`config.mk`:
```
export PLATFORM = asap7
export DESIGN_NAME = pc_fetch_gen
export DESIGN_NICKNAME = d
export VERILOG_FILES = /design/src/rtl/pc_fetch_gen.sv
export SDC_FILE = /design/constraint.sdc
export NUM_CORES = 1
export LEC_CHECK = 0
export BUFFER_PORTS_ARGS = -buffer_cell BUFx4_ASAP7_75t_R
export CORE_MARGIN = 2.5
export CORE_UTILIZATION = 62
export CORNER = WC
export CTS_CLUSTER_SIZE = 12
export DETAILED_ROUTE_END_ITERATION = 7
export GPL_TIMING_DRIVEN = 0
export PLACE_DENSITY_LB_ADDON = 0.3
export REMOVE_ABC_BUFFERS = 1
export SLEW_MARGIN = 20
export SYNTH_ARGS = -nofsm -noshare
export SYNTH_HDL_FRONTEND = slang
export SYNTH_SLANG_ARGS = --single-unit
```
`constraint.sdc`:
```
# times in ps, capacitances in fF
create_clock -name clk -period 1340 [get_ports clk]
set_clock_uncertainty 5 [all_clocks]
set_input_delay 67 -clock clk [delete_from_list [all_inputs] [get_ports clk]]
set_output_delay 67 -clock clk [all_outputs]
set_load 10 [all_outputs]
```
`src/rtl/pc_fetch_gen.sv`:
```
// pc_fetch_gen: program counter and fetch requester for the core front end.
//
// Issues sequential fetch addresses over a valid/ready handshake with at most
// MAX_OUT requests in flight. Trap and jump redirects (trap has priority)
// reload the PC with a STEP-aligned target. Responses that were in flight
// when a redirect happened are discarded. Accepted instructions reach decode
// one cycle after their response, tagged with the PC they were fetched from.
//
// Ports:
//   clk, rst          clock (rising edge), synchronous active-high reset
//   trap, trap_addr   trap redirect request and target
//   jump, jump_addr   branch/jump redirect request and target
//   hold              stall; suppresses new fetch requests
//   fetch_valid/ready fetch request handshake; fetch_addr is the current PC
//   resp_valid/inst   in-order memory response, one per accepted request
//   inst_valid/o/pc   registered instruction to decode and its PC
//   misalign          registered pulse: accepted redirect target was unaligned
//
// Optional build macro PC_FETCH_PERF_EN adds 32-bit perf_fetch (accepted
// fetches) and perf_drop (discarded responses) counters.
module pc_fetch_gen #(
  parameter int unsigned       ADDR_W     = 32,
  parameter int unsigned       INST_W     = 32,
  parameter logic [ADDR_W-1:0] RESET_ADDR = '0,
  parameter int unsigned       STEP       = 4,
  parameter int unsigned       MAX_OUT    = 4
) (
  input  logic              clk,
  input  logic              rst,
  input  logic              trap,
  input  logic [ADDR_W-1:0] trap_addr,
  input  logic              jump,
  input  logic [ADDR_W-1:0] jump_addr,
  input  logic              hold,
  output logic              fetch_valid,
  input  logic              fetch_ready,
  output logic [ADDR_W-1:0] fetch_addr,
  input  logic              resp_valid,
  input  logic [INST_W-1:0] resp_inst,
  output logic              inst_valid,
  output logic [INST_W-1:0] inst_o,
  output logic [ADDR_W-1:0] inst_pc,
  output logic              misalign
`ifdef PC_FETCH_PERF_EN
  ,
  output logic [31:0]       perf_fetch,
  output logic [31:0]       perf_drop
`endif
);

  localparam int unsigned       CNT_W    = $clog2(MAX_OUT + 1);
  localparam int unsigned       PTR_W    = (MAX_OUT > 1) ? $clog2(MAX_OUT) : 1;
  localparam logic [CNT_W-1:0]  MAX_CNT  = CNT_W'(MAX_OUT);
  localparam logic [PTR_W-1:0]  PTR_LAST = PTR_W'(MAX_OUT - 1);
  localparam logic [ADDR_W-1:0] STEP_V   = ADDR_W'(STEP);
  localparam logic [ADDR_W-1:0] OFF_MASK = ADDR_W'(STEP - 1);

  logic [ADDR_W-1:0] pc;
  logic [CNT_W-1:0]  outst;
  logic [CNT_W-1:0]  drop;
  logic [PTR_W-1:0]  wr_ptr;
  logic [PTR_W-1:0]  rd_ptr;
  logic [ADDR_W-1:0] tag_mem [MAX_OUT];

  logic              redirect;
  logic [ADDR_W-1:0] target;
  logic              fire;
  logic              resp_accept;
  logic              discard;
  logic [ADDR_W-1:0] head;

  // Pointer increment wraps at MAX_OUT so non-trivial depths need no padding.
  function automatic logic [PTR_W-1:0] ptr_inc(input logic [PTR_W-1:0] p);
    return (p == PTR_LAST) ? '0 : p + PTR_W'(1);
  endfunction

  always_comb begin
    redirect    = trap | jump;
    target      = trap ? trap_addr : jump_addr;
    fetch_valid = !rst && !hold && !redirect && (outst < MAX_CNT);
    fetch_addr  = pc;
    fire        = fetch_valid && fetch_ready;
    // A response with nothing outstanding is stale (e.g. from before reset).
    resp_accept = resp_valid && (outst != '0);
    // Responses accepted on a redirect edge or while drop is pending are stale.
    discard     = resp_accept && (redirect || (drop != '0));
    head        = tag_mem[rd_ptr];
  end

  always_ff @(posedge clk) begin
    if (fire) tag_mem[wr_ptr] <= pc;
  end

  always_ff @(posedge clk) begin
    if (rst) begin
      pc         <= RESET_ADDR;
      outst      <= '0;
      drop       <= '0;
      wr_ptr     <= '0;
      rd_ptr     <= '0;
      inst_valid <= 1'b0;
      inst_o     <= '0;
      inst_pc    <= '0;
      misalign   <= 1'b0;
    end else begin
      if (redirect) pc <= target & ~OFF_MASK;
      else if (fire) pc <= pc + STEP_V;

      misalign <= redirect && ((target & OFF_MASK) != '0);
      outst    <= outst + CNT_W'(fire) - CNT_W'(resp_accept);

      if (fire)        wr_ptr <= ptr_inc(wr_ptr);
      if (resp_accept) rd_ptr <= ptr_inc(rd_ptr);

      // Every request still in flight after a redirect edge is stale.
      if (redirect) drop <= outst - CNT_W'(resp_accept);
      else if (resp_accept && (drop != '0)) drop <= drop - CNT_W'(1);

      inst_valid <= resp_accept && !discard;
      if (resp_accept && !discard) begin
        inst_o  <= resp_inst;
        inst_pc <= head;
      end
    end
  end

`ifdef PC_FETCH_PERF_EN
  always_ff @(posedge clk) begin
    if (rst) begin
      perf_fetch <= '0;
      perf_drop  <= '0;
    end else begin
      if (fire)    perf_fetch <= perf_fetch + 32'd1;
      if (discard) perf_drop  <= perf_drop + 32'd1;
    end
  end
`endif

endmodule

```
==> impl_results.md, run 1 <==
- GP Congestion: 0.547
- Die extent in x: 21.0 um
- Pwr Density: 2520 nW/um^2
- Rows: 58
- Peak Freq: approximately 1500 MHz
- Root buf cell: BUFx4
- Post-layout minimum cycle time: between 600 and 700 ps
- ANT cells: 0
- Most frequent cells in the layout: 222 x DFFHQNx1, 200 x BUFx4, 158 x NAND2x1
- Critical path type: input pin to register
- Longest Clk Path Bufs: 3
- Via-to-Cell Ratio: 7.55
- R2R Path Start: drop[0]$_SDFFE_PP0P_
- Starting Density: 0.636
- P&R area growth vs syn: 19.6%
- Clock power frac: 0.243
- Sink Count: around 220
- Total Nets Final: 1553
- Setup repair bufs after CTS: 0
- Sequential share of the synthesized area: 0.410
- Critical path arrival: 802 ps
- Yosys Warn Count: 1
- RSZ-0062 raised after global routing: no
- Antenna viol nets, final: 0
- R2r setup slk: 731 ps
- Share of layout cells above drive strength 1: 0.473
- Yosys top cell by area: DFFHQNx1
- Sw Ratio: 0.306
- Final Setup Violations: 0
- Fin. Hold Viols: 0
- Mapped cell area: 159 um^2
- # fillers: 1168
- CTS H-tree lvls: 1
- Vias in the first global route: ~11000
- Core ar.: 250 um^2
- Drt drc: 0
- DR pass1 iterations: 4
- Iter 0 DRT Violations: between 200 and 300
- Status: complete, no violations
- Inserted Clock Buffers: 27
- P_int: 0.000331 W
- Combinational fraction of design power: 0.334
- Routed len/inst: between 2 and 2.5 um
- Startpoint Class: input pin
- Worst R2R End: inst_pc[30]$_SDFFE_PP0P_
- Via count: 11900
- Critical Path Fanout Max: 30
- Tightest Pin Transition: 193 ps
- Max cap viols: 0
- Worst VDD drop: about 1.5 mV
- Distinct cells, synth: 37
- First-pass GRT wire length: 5840 um
- Yosys reg bits: 224
- Synth area leaders: DFFHQNx1 41%, OA21x2 8.9%, NAND2x1 8.7%
- Post-DP HPWL: 2880 um
- Leading cell type in the layout, fill and taps excluded: DFFHQNx1
- Mapped Cells: 1262
- Required @ worst endpoint: 1462 ps
- Fin Hold WS: about 8.5 ps
- Net Switching: 0.000147 W
- # port buffers: 197
- I/O pin total: 202
- CTS tree: done
- Core Util, Final: 0.761
- Critical Path Sink: inst_pc[28]$_SDFFE_PP0P_
- Die extent in y: 21.0 um
- Worst skew pair latency: around 140 ps
- Worst Hold Class: input pin to register
- Final worst-path cycle share: 0.507
- CP Capture Type: register
- Syn avg cell area: about 0.13 um^2
- Post-synth top area share: 0.410
- Register share of total power: 0.423
- Worst r2r path cells: 9
- Slew headroom: 0.398
- GR Overflow Total: 0
- Slew Limit Fails: 0
- Static Leak: 2780 nW
- CP startpoint: trap
- Final WL: around 4000 um
- Clock slew at reported path FFs: 23 ps
- Largest net degree at the start of global routing: 45
- Overall routing resource usage: 0.102
- Die area: 442 um^2
==> cells by family after synthesis <==
group	share of synthesized area
buf+inv	0.117
other cells	0.000275
simple gates	0.180
compound gates	0.278
xor+xnor	0.0133
flops	0.410
fa+ha+maj	0.00210
==> metrics by stage <==
step	setup TNS, ps	power [W]	area (um^2)	setup WS, ps	std cells
after floorplan	0	0.000325	147	333	1098
after global placement	-3080	0.000358	171	-105	1411
after detailed placement	0	0.000363	180	536	1474
after CTS	0	0.000478	190	676	1570
after global routing	0	0.000493	191	651	1578
final	0	0.000481	191	661	1578
==> flip-flops by register name, indices dropped and copies added, names as in the netlist <==
name and count:
rd_ptr 2, wr_ptr 2, inst_valid 1, tag_mem 120, outst 3, drop 3
inst_pc 30, misalign 1, inst_o 32, fetch_addr 30
==> worst min path at each step <==
stage	startpoint	endpoint	slack [ps]	cells past startpoint
floorplan	rst	drop[2]$_SDFFE_PP0P_	53	1
global placement	tag_mem[2][8]$_DFFE_PP_	tag_mem[2][8]$_DFFE_PP_	90	2
detailed placement	tag_mem[2][16]$_DFFE_PP_	tag_mem[2][16]$_DFFE_PP_	90	2
CTS	jump_addr[5]	fetch_addr[5]$_SDFFE_PP0P_	3	3
global route	resp_inst[10]	inst_o[10]$_SDFFE_PP0P_	0.03	3
finish	resp_inst[13]	inst_o[13]$_SDFFE_PP0P_	9	3
==> routing by layer <==
layer	wire [um]	share of wire	track usage
M2	1260	0.32	0.217
M5	257	0.066	0.0363
M7	0	0	0
M4	530	0.14	0.0364
M6	0	0	0
M3	1840	0.47	0.205
==> what timing repair did <==
action | in CTS | in global routing
hold endpoints to repair | 55 | 6
endpoints found under the setup margin | 0 | 0
hold buffers | 54 | 6
resized for setup | 0 | 0
==> layout make-up <==
class                           instances  area, um^2  share of cell area
Clock inverter                          1       0.117            0.000612
Timing Repair Buffer                  322        33.7               0.177
Tap cell                              116        3.38              0.0178
Clock buffer                           41        5.92              0.0311
Tie cell                                4       0.175            0.000918
Sequential cell                       224        65.4               0.343
Multi-Input combinational cell        723        75.3               0.395
Inverter                              147        6.55              0.0344
==> power groups by stage <==
stage	clock, W	sequential [W]	combinational [W]
3_3_place_gp	0	0.000215	0.000143
5_1_grt	0.000122	0.000204	0.000167
6_report	0.000117	0.000203	0.000161
3_5_place_dp	0	0.000208	0.000155
2_1_floorplan	0	0.000212	0.000113
4_1_cts	0.000117	0.000203	0.000158
==> Yosys cell counts (all sizes together) <==
cell type  instances
OA21             139
FA                 1
AO22               1
XOR2               1
INV              147
AO32               4
XNOR2             12
OR4               14
AND3              18
NAND2            158
AO31               1
OR3               55
MAJ                1
OR2                4
OAI21              6
AO21              67
AOI21              8
NOR3               3
AO221              6
BUF              167
AO222              1
AOI22              4
NAND3              1
TIELO              1
OA211            108
AOI221             4
OR5                4
OAI22              1
NOR2              10
AND4               2
OA22               4
AND2              51
AOI211            34
DFFHQN           224
==> critical path: stages <==
cell	delay [ps]
BUFx4	65
NOR2x1	41
BUFx4f	44
BUFx4f	41
BUFx3	39
AND4x1	91
BUFx3	61
BUFx4f	43
NAND2x1	48
BUFx6f	48
BUFx4f	37
BUFx4f	40
OR3x1	51
OA211x2	57
(Power assumes the default switching activity.)
==> inputs of run 2 (changes only) <==
--- a/config.mk
+++ b/config.mk
@@ -5,9 +5,10 @@
 export SDC_FILE = /design/constraint.sdc
 export NUM_CORES = 1
 export LEC_CHECK = 0
+export ABC_AREA = 1
 export BUFFER_PORTS_ARGS = -buffer_cell BUFx4_ASAP7_75t_R
 export CORE_MARGIN = 2.5
-export CORE_UTILIZATION = 62
+export CORE_UTILIZATION = 58
 export CORNER = WC
 export CTS_CLUSTER_SIZE = 12
 export DETAILED_ROUTE_END_ITERATION = 7
==> constraint.sdc (replaced) <==
# times in ps, capacitances in fF
create_clock -name clk -period 640 [get_ports clk]
set_clock_uncertainty 5 [all_clocks]
set_input_delay 32 -clock clk [delete_from_list [all_inputs] [get_ports clk]]
set_output_delay 32 -clock clk [all_outputs]
set_load 10 [all_outputs]
==> impl_results.md, run 2 <==
- Status: complete, no violations
- Gr busiest metal: M2
- Worst Hold Class: input pin to register
- Distinct cells, synth: 31
- GP Congestion: approximately 0.53
- Drt drc: 0
- Synth area leaders: DFFHQNx1 39%, NAND2x1 14%, OA21x2 10%
- Syn avg cell area: 0.122 um^2
- Largest net degree at the start of global routing: 37
- Pwr Density: 4800 nW/um^2
- Required @ worst endpoint: just under 800 ps
- Compound-Gate Fraction of Synth Area: 0.260
- Critical path type: register to register
- Yosys top cell by area: DFFHQNx1
- Largest Register: tag_mem
- R2r setup slk: 30 ps
- Core ar.: 283 um^2
- Final Setup Violations: 0
- Critical path arrival: 741 ps
- Rows: 62
- Starting Density: 0.591
- Post-DP HPWL: approximately 2900 um
- Overall routing resource usage: 0.0974
- Peak Freq: 1640 MHz
- Tightest Pin Transition: between 150 and 200 ps
- Sink Count: 224
- Final Total Pwr: 0.00100 W
- Worst R2R End: inst_o[13]$_SDFFE_PP0P_
- Fin. Hold Viols: 0
- Main combinational cell family by area after synthesis: compound AO/OA/AOI/OAI gates
- M4 Track Usage GR: 0.0387
- Most frequent cells in the layout: 272 x NAND2x1, 222 x DFFHQNx1, 206 x BUFx2
- Finished Layout Cells: 1846
- First-pass GRT wire length: between 6000 and 7000 um
- Routed len/inst: 2.17 um
- CTS tree: done
- Yosys Warn Count: 1
- GR Util M3: 0.193
- Adder-Cell Fraction of Synth Area: 0.00122
- Share of layout cells above drive strength 1: 0.478
- Via-to-Cell Ratio: between 6 and 7
- GR Overflow Total: 0
- Critical Path Sink: inst_o[13]$_SDFFE_PP0P_
- Mapped Cells: 1368
- Mapped cell area: between 150 and 200 um^2
- RSZ-0062 raised after global routing: no
- Most numerous cell in the Yosys netlist: NAND2x1
- Root buf cell: BUFx4
- Critical Path Fanout Max: 9
- DR pass1 iterations: 4
- Max cap viols: 0
- Longest Clk Path Bufs: 3
- Antenna viol nets, final: 0
- # fillers: 1405
- Post-layout minimum cycle time: roughly 600 ps
- CTS H-tree lvls: 1
- Worst VDD drop: 2.07 mV
- Sequential share of the synthesized area: 0.391
- Die area: slightly below 500 um^2
- Via count: between 10000 and 15000
- Max FFs per register: 120
- Simple-gate share of the synthesized area: 0.226
- XOR/XNOR Fraction of Synth Area: 0.00192
- Slew headroom: 0.478
- Startpoint Class: register
- ANT cells: 0
- Placed cell count: 1596
- Post-synth top cells: 273 x NAND2x1, 224 x DFFHQNx1, 165 x OA21x2
- Worst skew pair latency: 146 ps
- Vias in the first global route: 11900
- Clock slew at reported path FFs: 24 ps
- Asr flop ratio synth: 0
- Total Nets Final: 1805
- # port buffers: 197
- Final WL: between 4000 and 5000 um
- Static Leak: 3050 nW
- Die extent in x: 22.0 um
- Ys flop type: DFFHQNx1
- Fin Hold WS: between 8 and 9 ps
- CP Capture Type: register
- Inserted Clock Buffers: 28
- P&R area growth vs syn: 25.1%
- I/O pin total: 202
- Final worst-path cycle share: 0.953
- Yosys reg bits: roughly 220
- R2R Path Start: outst[1]$_SDFF_PP0_
- M2 usage: 0.219
- Iter 0 DRT Violations: 200
- CP startpoint: outst[1]$_SDFF_PP0_
- Worst r2r path cells: 11
- Slew Limit Fails: 0
- Leading cell type in the layout, fill and taps excluded: NAND2x1
- Die extent in y: 22.0 um
- Post-synth top area share: 0.391
- Top flop regs: tag_mem x120, inst_o x32
==> run 2: final cells by class <==
type                    instances  area (um^2)  share of cell area
multi-input cells             829         81.9               0.392
flip-flops and latches        224         65.4               0.312
repair buffers                464         44.4               0.212
clock buffers                  50         7.00              0.0335
inverters                     150         6.69              0.0320
well taps                     124         3.62              0.0173
tie cells                       4        0.175            0.000836
clock inverters                 1       0.0729            0.000348
==> run 2: critical path: stages (launching register included) <==
cell      delay, ps
DFFHQNx1        113
NAND2x1          34
OA21x2           61
NAND2x2          49
BUFx4f           50
BUFx4f           41
BUFx3            42
BUFx3            43
BUFx4f           42
BUFx4f           42
NAND2x1          17
OA211x2          55
==> run 2: timing repair <==
action                     in CTS  in global routing
gates resized for setup         0                  1
hold buffers                  187                 10
setup buffers                   0                  0
hold endpoints to repair       71                  9
setup endpoints to repair       0                  6
==> run 2: kinds of logic (layout without fill, tap and decap cells) <==
family / count (synthesis) / in the layout
adders and majority gates: 1 / 1
xor gates and xnor gates: 2 / 2
and+or+nand+nor: 418 / 418
AOI/OAI and AO/OA: 408 / 408
DFF: 224 / 224
other: 1 / 4
buffers and inverters: 314 / 665
==> run 2: power breakdown <==
| part | switching [W] | internal [W] |
|---|---|---|
| clock network | 0.000115 | 0.000154 |
| registers | 0.0000245 | 0.000379 |
| logic | 0.000169 | 0.000159 |
| total | 0.000308 | 0.000692 |
==> run 2: per-layer routing <==
layer	routed length [um]	up-vias
M5	158	0
M2	1500	6819
M4	522	145
M7	0	-
M6	0	0
M3	1830	792
M1	-	5058
==> run 2: worst min path at each step <==
stage / from / end / slack [ps] / cells past startpoint
3_5_place_dp: jump_addr[17] / fetch_addr[17]$_SDFFE_PP0P_ / 81 / 3
2_1_floorplan: rst / drop[1]$_SDFFE_PP0P_ / 18 / 1
3_3_place_gp: jump_addr[17] / fetch_addr[17]$_SDFFE_PP0P_ / 81 / 3
6_report: trap_addr[8] / fetch_addr[8]$_SDFFE_PP0P_ / 8 / 6
4_1_cts: trap_addr[18] / fetch_addr[18]$_SDFFE_PP0P_ / 0.1 / 5
5_1_grt: trap_addr[8] / fetch_addr[8]$_SDFFE_PP0P_ / 0.6 / 6
==> run 2: metrics by stage <==
stage	setup slack (ps)	cell area [um^2]	TNS, ps	utilization
3_3_place_gp	-705	178	-89347	0.628
2_1_floorplan	-437	154	-45162	-
6_report	30.3	209	0	0.739
5_1_grt	12.6	209	0	0.739
3_5_place_dp	-127	187	-6569	0.662
4_1_cts	6.94	208	0	0.735
==> inputs of run 3 (changes only) <==
--- a/config.mk
+++ b/config.mk
@@ -8,7 +8,7 @@
 export ABC_AREA = 1
 export BUFFER_PORTS_ARGS = -buffer_cell BUFx4_ASAP7_75t_R
 export CORE_MARGIN = 2.5
-export CORE_UTILIZATION = 58
+export CORE_UTILIZATION = 45
 export CORNER = WC
 export CTS_CLUSTER_SIZE = 12
 export DETAILED_ROUTE_END_ITERATION = 7
==> impl_results.md, run 3 (synthesized netlist as in run 2, its figures left out) <==
- GR Overflow Total: 0
- Slew Limit Fails: 0
- Slew headroom: 0.441
- Worst skew pair latency: 146 ps
- CTS tree: done
- M4 wire len: 430 um
- Critical path type: input pin to register
- Worst VDD drop: 1.75 mV
- Post-DP HPWL: around 3000 um
- Top flop regs: tag_mem x120, inst_o x32
- Startpoint Class: input pin
- Root buf cell: BUFx4
- Final Total Pwr: 0.00101 W
- Vias in the first global route: 11600
- Via count: between 10000 and 15000
- Sw Ratio: 0.305
- Final worst-path cycle share: 0.971
- Post-cts sizing count: 0
- DR pass1 iterations: 4
- Net Switching: 0.000309 W
- Die extent in x: ~24 um
- Critical Path Fanout Max: 33
- Starting Density: 0.460
- Pwr Density: between 4000 and 5000 nW/um^2
- Antenna viol nets, final: 0
- ANT cells: 0
- Longest Clk Path Bufs: 3
- Worst Hold Class: input pin to register
- Leading cell type in the layout, fill and taps excluded: NAND2x1
- Hold Crit Endpoint: fetch_addr[16]$_SDFFE_PP0P_
- Clock power frac: 0.275
- Tightest Pin Transition: approximately 180 ps
- Clock slew at reported path FFs: ~23 ps
- Via-to-Cell Ratio: 6.75
- Overall routing resource usage: 0.0814
- # port buffers: roughly 200
- Final WL: 4110 um
- Final Setup Violations: 0
- GP Congestion: 0.530
- Static Leak: approximately 3000 nW
- Iter 0 DRT Violations: 265
- M2 WL: 1650 um
- Final worst setup slack: 18.8 ps
- I/O pin total: between 200 and 250
- Hold Path Depth: 6
- CTS H-tree lvls: 1
- P_int: 0.000701 W
- R2r setup slk: about 24 ps
- Fin. Hold Viols: 0
- Largest Register: tag_mem
- First-pass GRT wire length: 6270 um
- Sink Count: 224
- Required @ worst endpoint: ~760 ps
- Worst R2R End: inst_o[12]$_SDFFE_PP0P_
- Core ar.: 363 um^2
- Die extent in y: 24.3 um
- Hold_sp: trap_addr[16]
- Worst r2r path cells: 12
- Top routing layer in use: M5
- Post-layout minimum cycle time: between 600 and 700 ps
- Max FFs per register: 120
- Peak Freq: 1610 MHz
- Rows: 70
- Status: complete, no violations
- Worst slack, placed: -105 ps
- R2R Path Start: outst[2]$_SDFF_PP0_
- RSZ-0062 raised after global routing: no
- Critical path arrival: between 700 and 800 ps
- M3 WL: 1850 um
- Share of layout cells above drive strength 1: 0.479
- Routed len/inst: 2.20 um
- Total Nets Final: 1811
- Most frequent cells in the layout: 273 x NAND2x1, 222 x DFFHQNx1, 212 x BUFx2
- Register share of total power: 0.398
- Setup TNS: 0 ps
- Inserted Clock Buffers: 29
- Combinational fraction of design power: 0.327
- Largest net degree at the start of global routing: 35
- CP Capture Type: register
- P&R area growth vs syn: 25.9%
- Die area: roughly 590 um^2
- Drt drc: 0
- Max cap viols: 0
==> run 3: cell types whose count changed in the layout (fill, tap and decap cells not counted), sizes merged <==
cell / previous run / this run
INV: 151 / 150
BUF: 514 / 519
==> run 3: what timing repair did <==
| action | in CTS | in global routing |
|---|---|---|
| setup buffers | 0 | 2 |
| hold buffers | 193 | 7 |
| endpoints found under the hold margin | 71 | 7 |
| setup endpoints to repair | 0 | 14 |
==> run 3: through the flow <==
stage	hold slack [ps]	area, um^2	util	cells
finish	8.87	210	0.579	1866
CTS	0.423	210	0.578	1857
global placement	78.4	178	0.490	1544
floorplan	18.3	154	-	1207
global route	0.115	210	0.579	1866
detailed placement	78.7	189	0.519	1614
==> run 3: critical path: stages <==
cell and delay [ps]:
BUFx4 66, NOR2x2 75, BUFx10 64, AND4x1 71
NAND2x2 55, OR3x1 84, BUFx6f 46, BUFx6f 33
BUFx4f 37, BUFx4f 39, BUFx4f 39, NAND2x1 21
OA21x2 35
==> run 3: power groups by stage <==
stage / clock [W] / combinational (W) / sequential [W]
after global routing: 0.000294 / 0.000345 / 0.000405
after floorplan: 0 / 0.000236 / 0.000417
after detailed placement: 0 / 0.000309 / 0.000415
final: 0.000278 / 0.000331 / 0.000403
after global placement: 0 / 0.000304 / 0.000422
after CTS: 0.000282 / 0.000330 / 0.000404
==> run 3: how the worst max path moves through the flow <==
stage	start	slack [ps]	end
CTS	outst[1]$_SDFF_PP0_	7	inst_o[27]$_SDFFE_PP0P_
finish	trap	19	tag_mem[1][24]$_DFFE_PP_
floorplan	rd_ptr[0]$_SDFFE_PP0P_	-437	inst_pc[10]$_SDFFE_PP0P_
global placement	rd_ptr[0]$_SDFFE_PP0P_	-715	inst_pc[19]$_SDFFE_PP0P_
global route	outst[2]$_SDFF_PP0_	3	inst_o[12]$_SDFFE_PP0P_
detailed placement	trap	-105	tag_mem[1][24]$_DFFE_PP_
==> run 3: final cells by class <==
cell class | count | area [um^2]
Fill cell | 1877 | 153
Multi-Input combinational cell | 829 | 81.9
Sequential cell | 224 | 65.4
Timing Repair Buffer | 469 | 45.1
Clock buffer | 50 | 7.22
Inverter | 150 | 6.69
Tap cell | 140 | 4.08
Tie cell | 4 | 0.175
==> run 3: layer usage <==
metal	GRT usage	vias up
M6	0	0
M7	0	-
M3	0.159	631
M5	0.0213	0
M4	0.0323	153
M2	0.184	6752
M1	-	5068
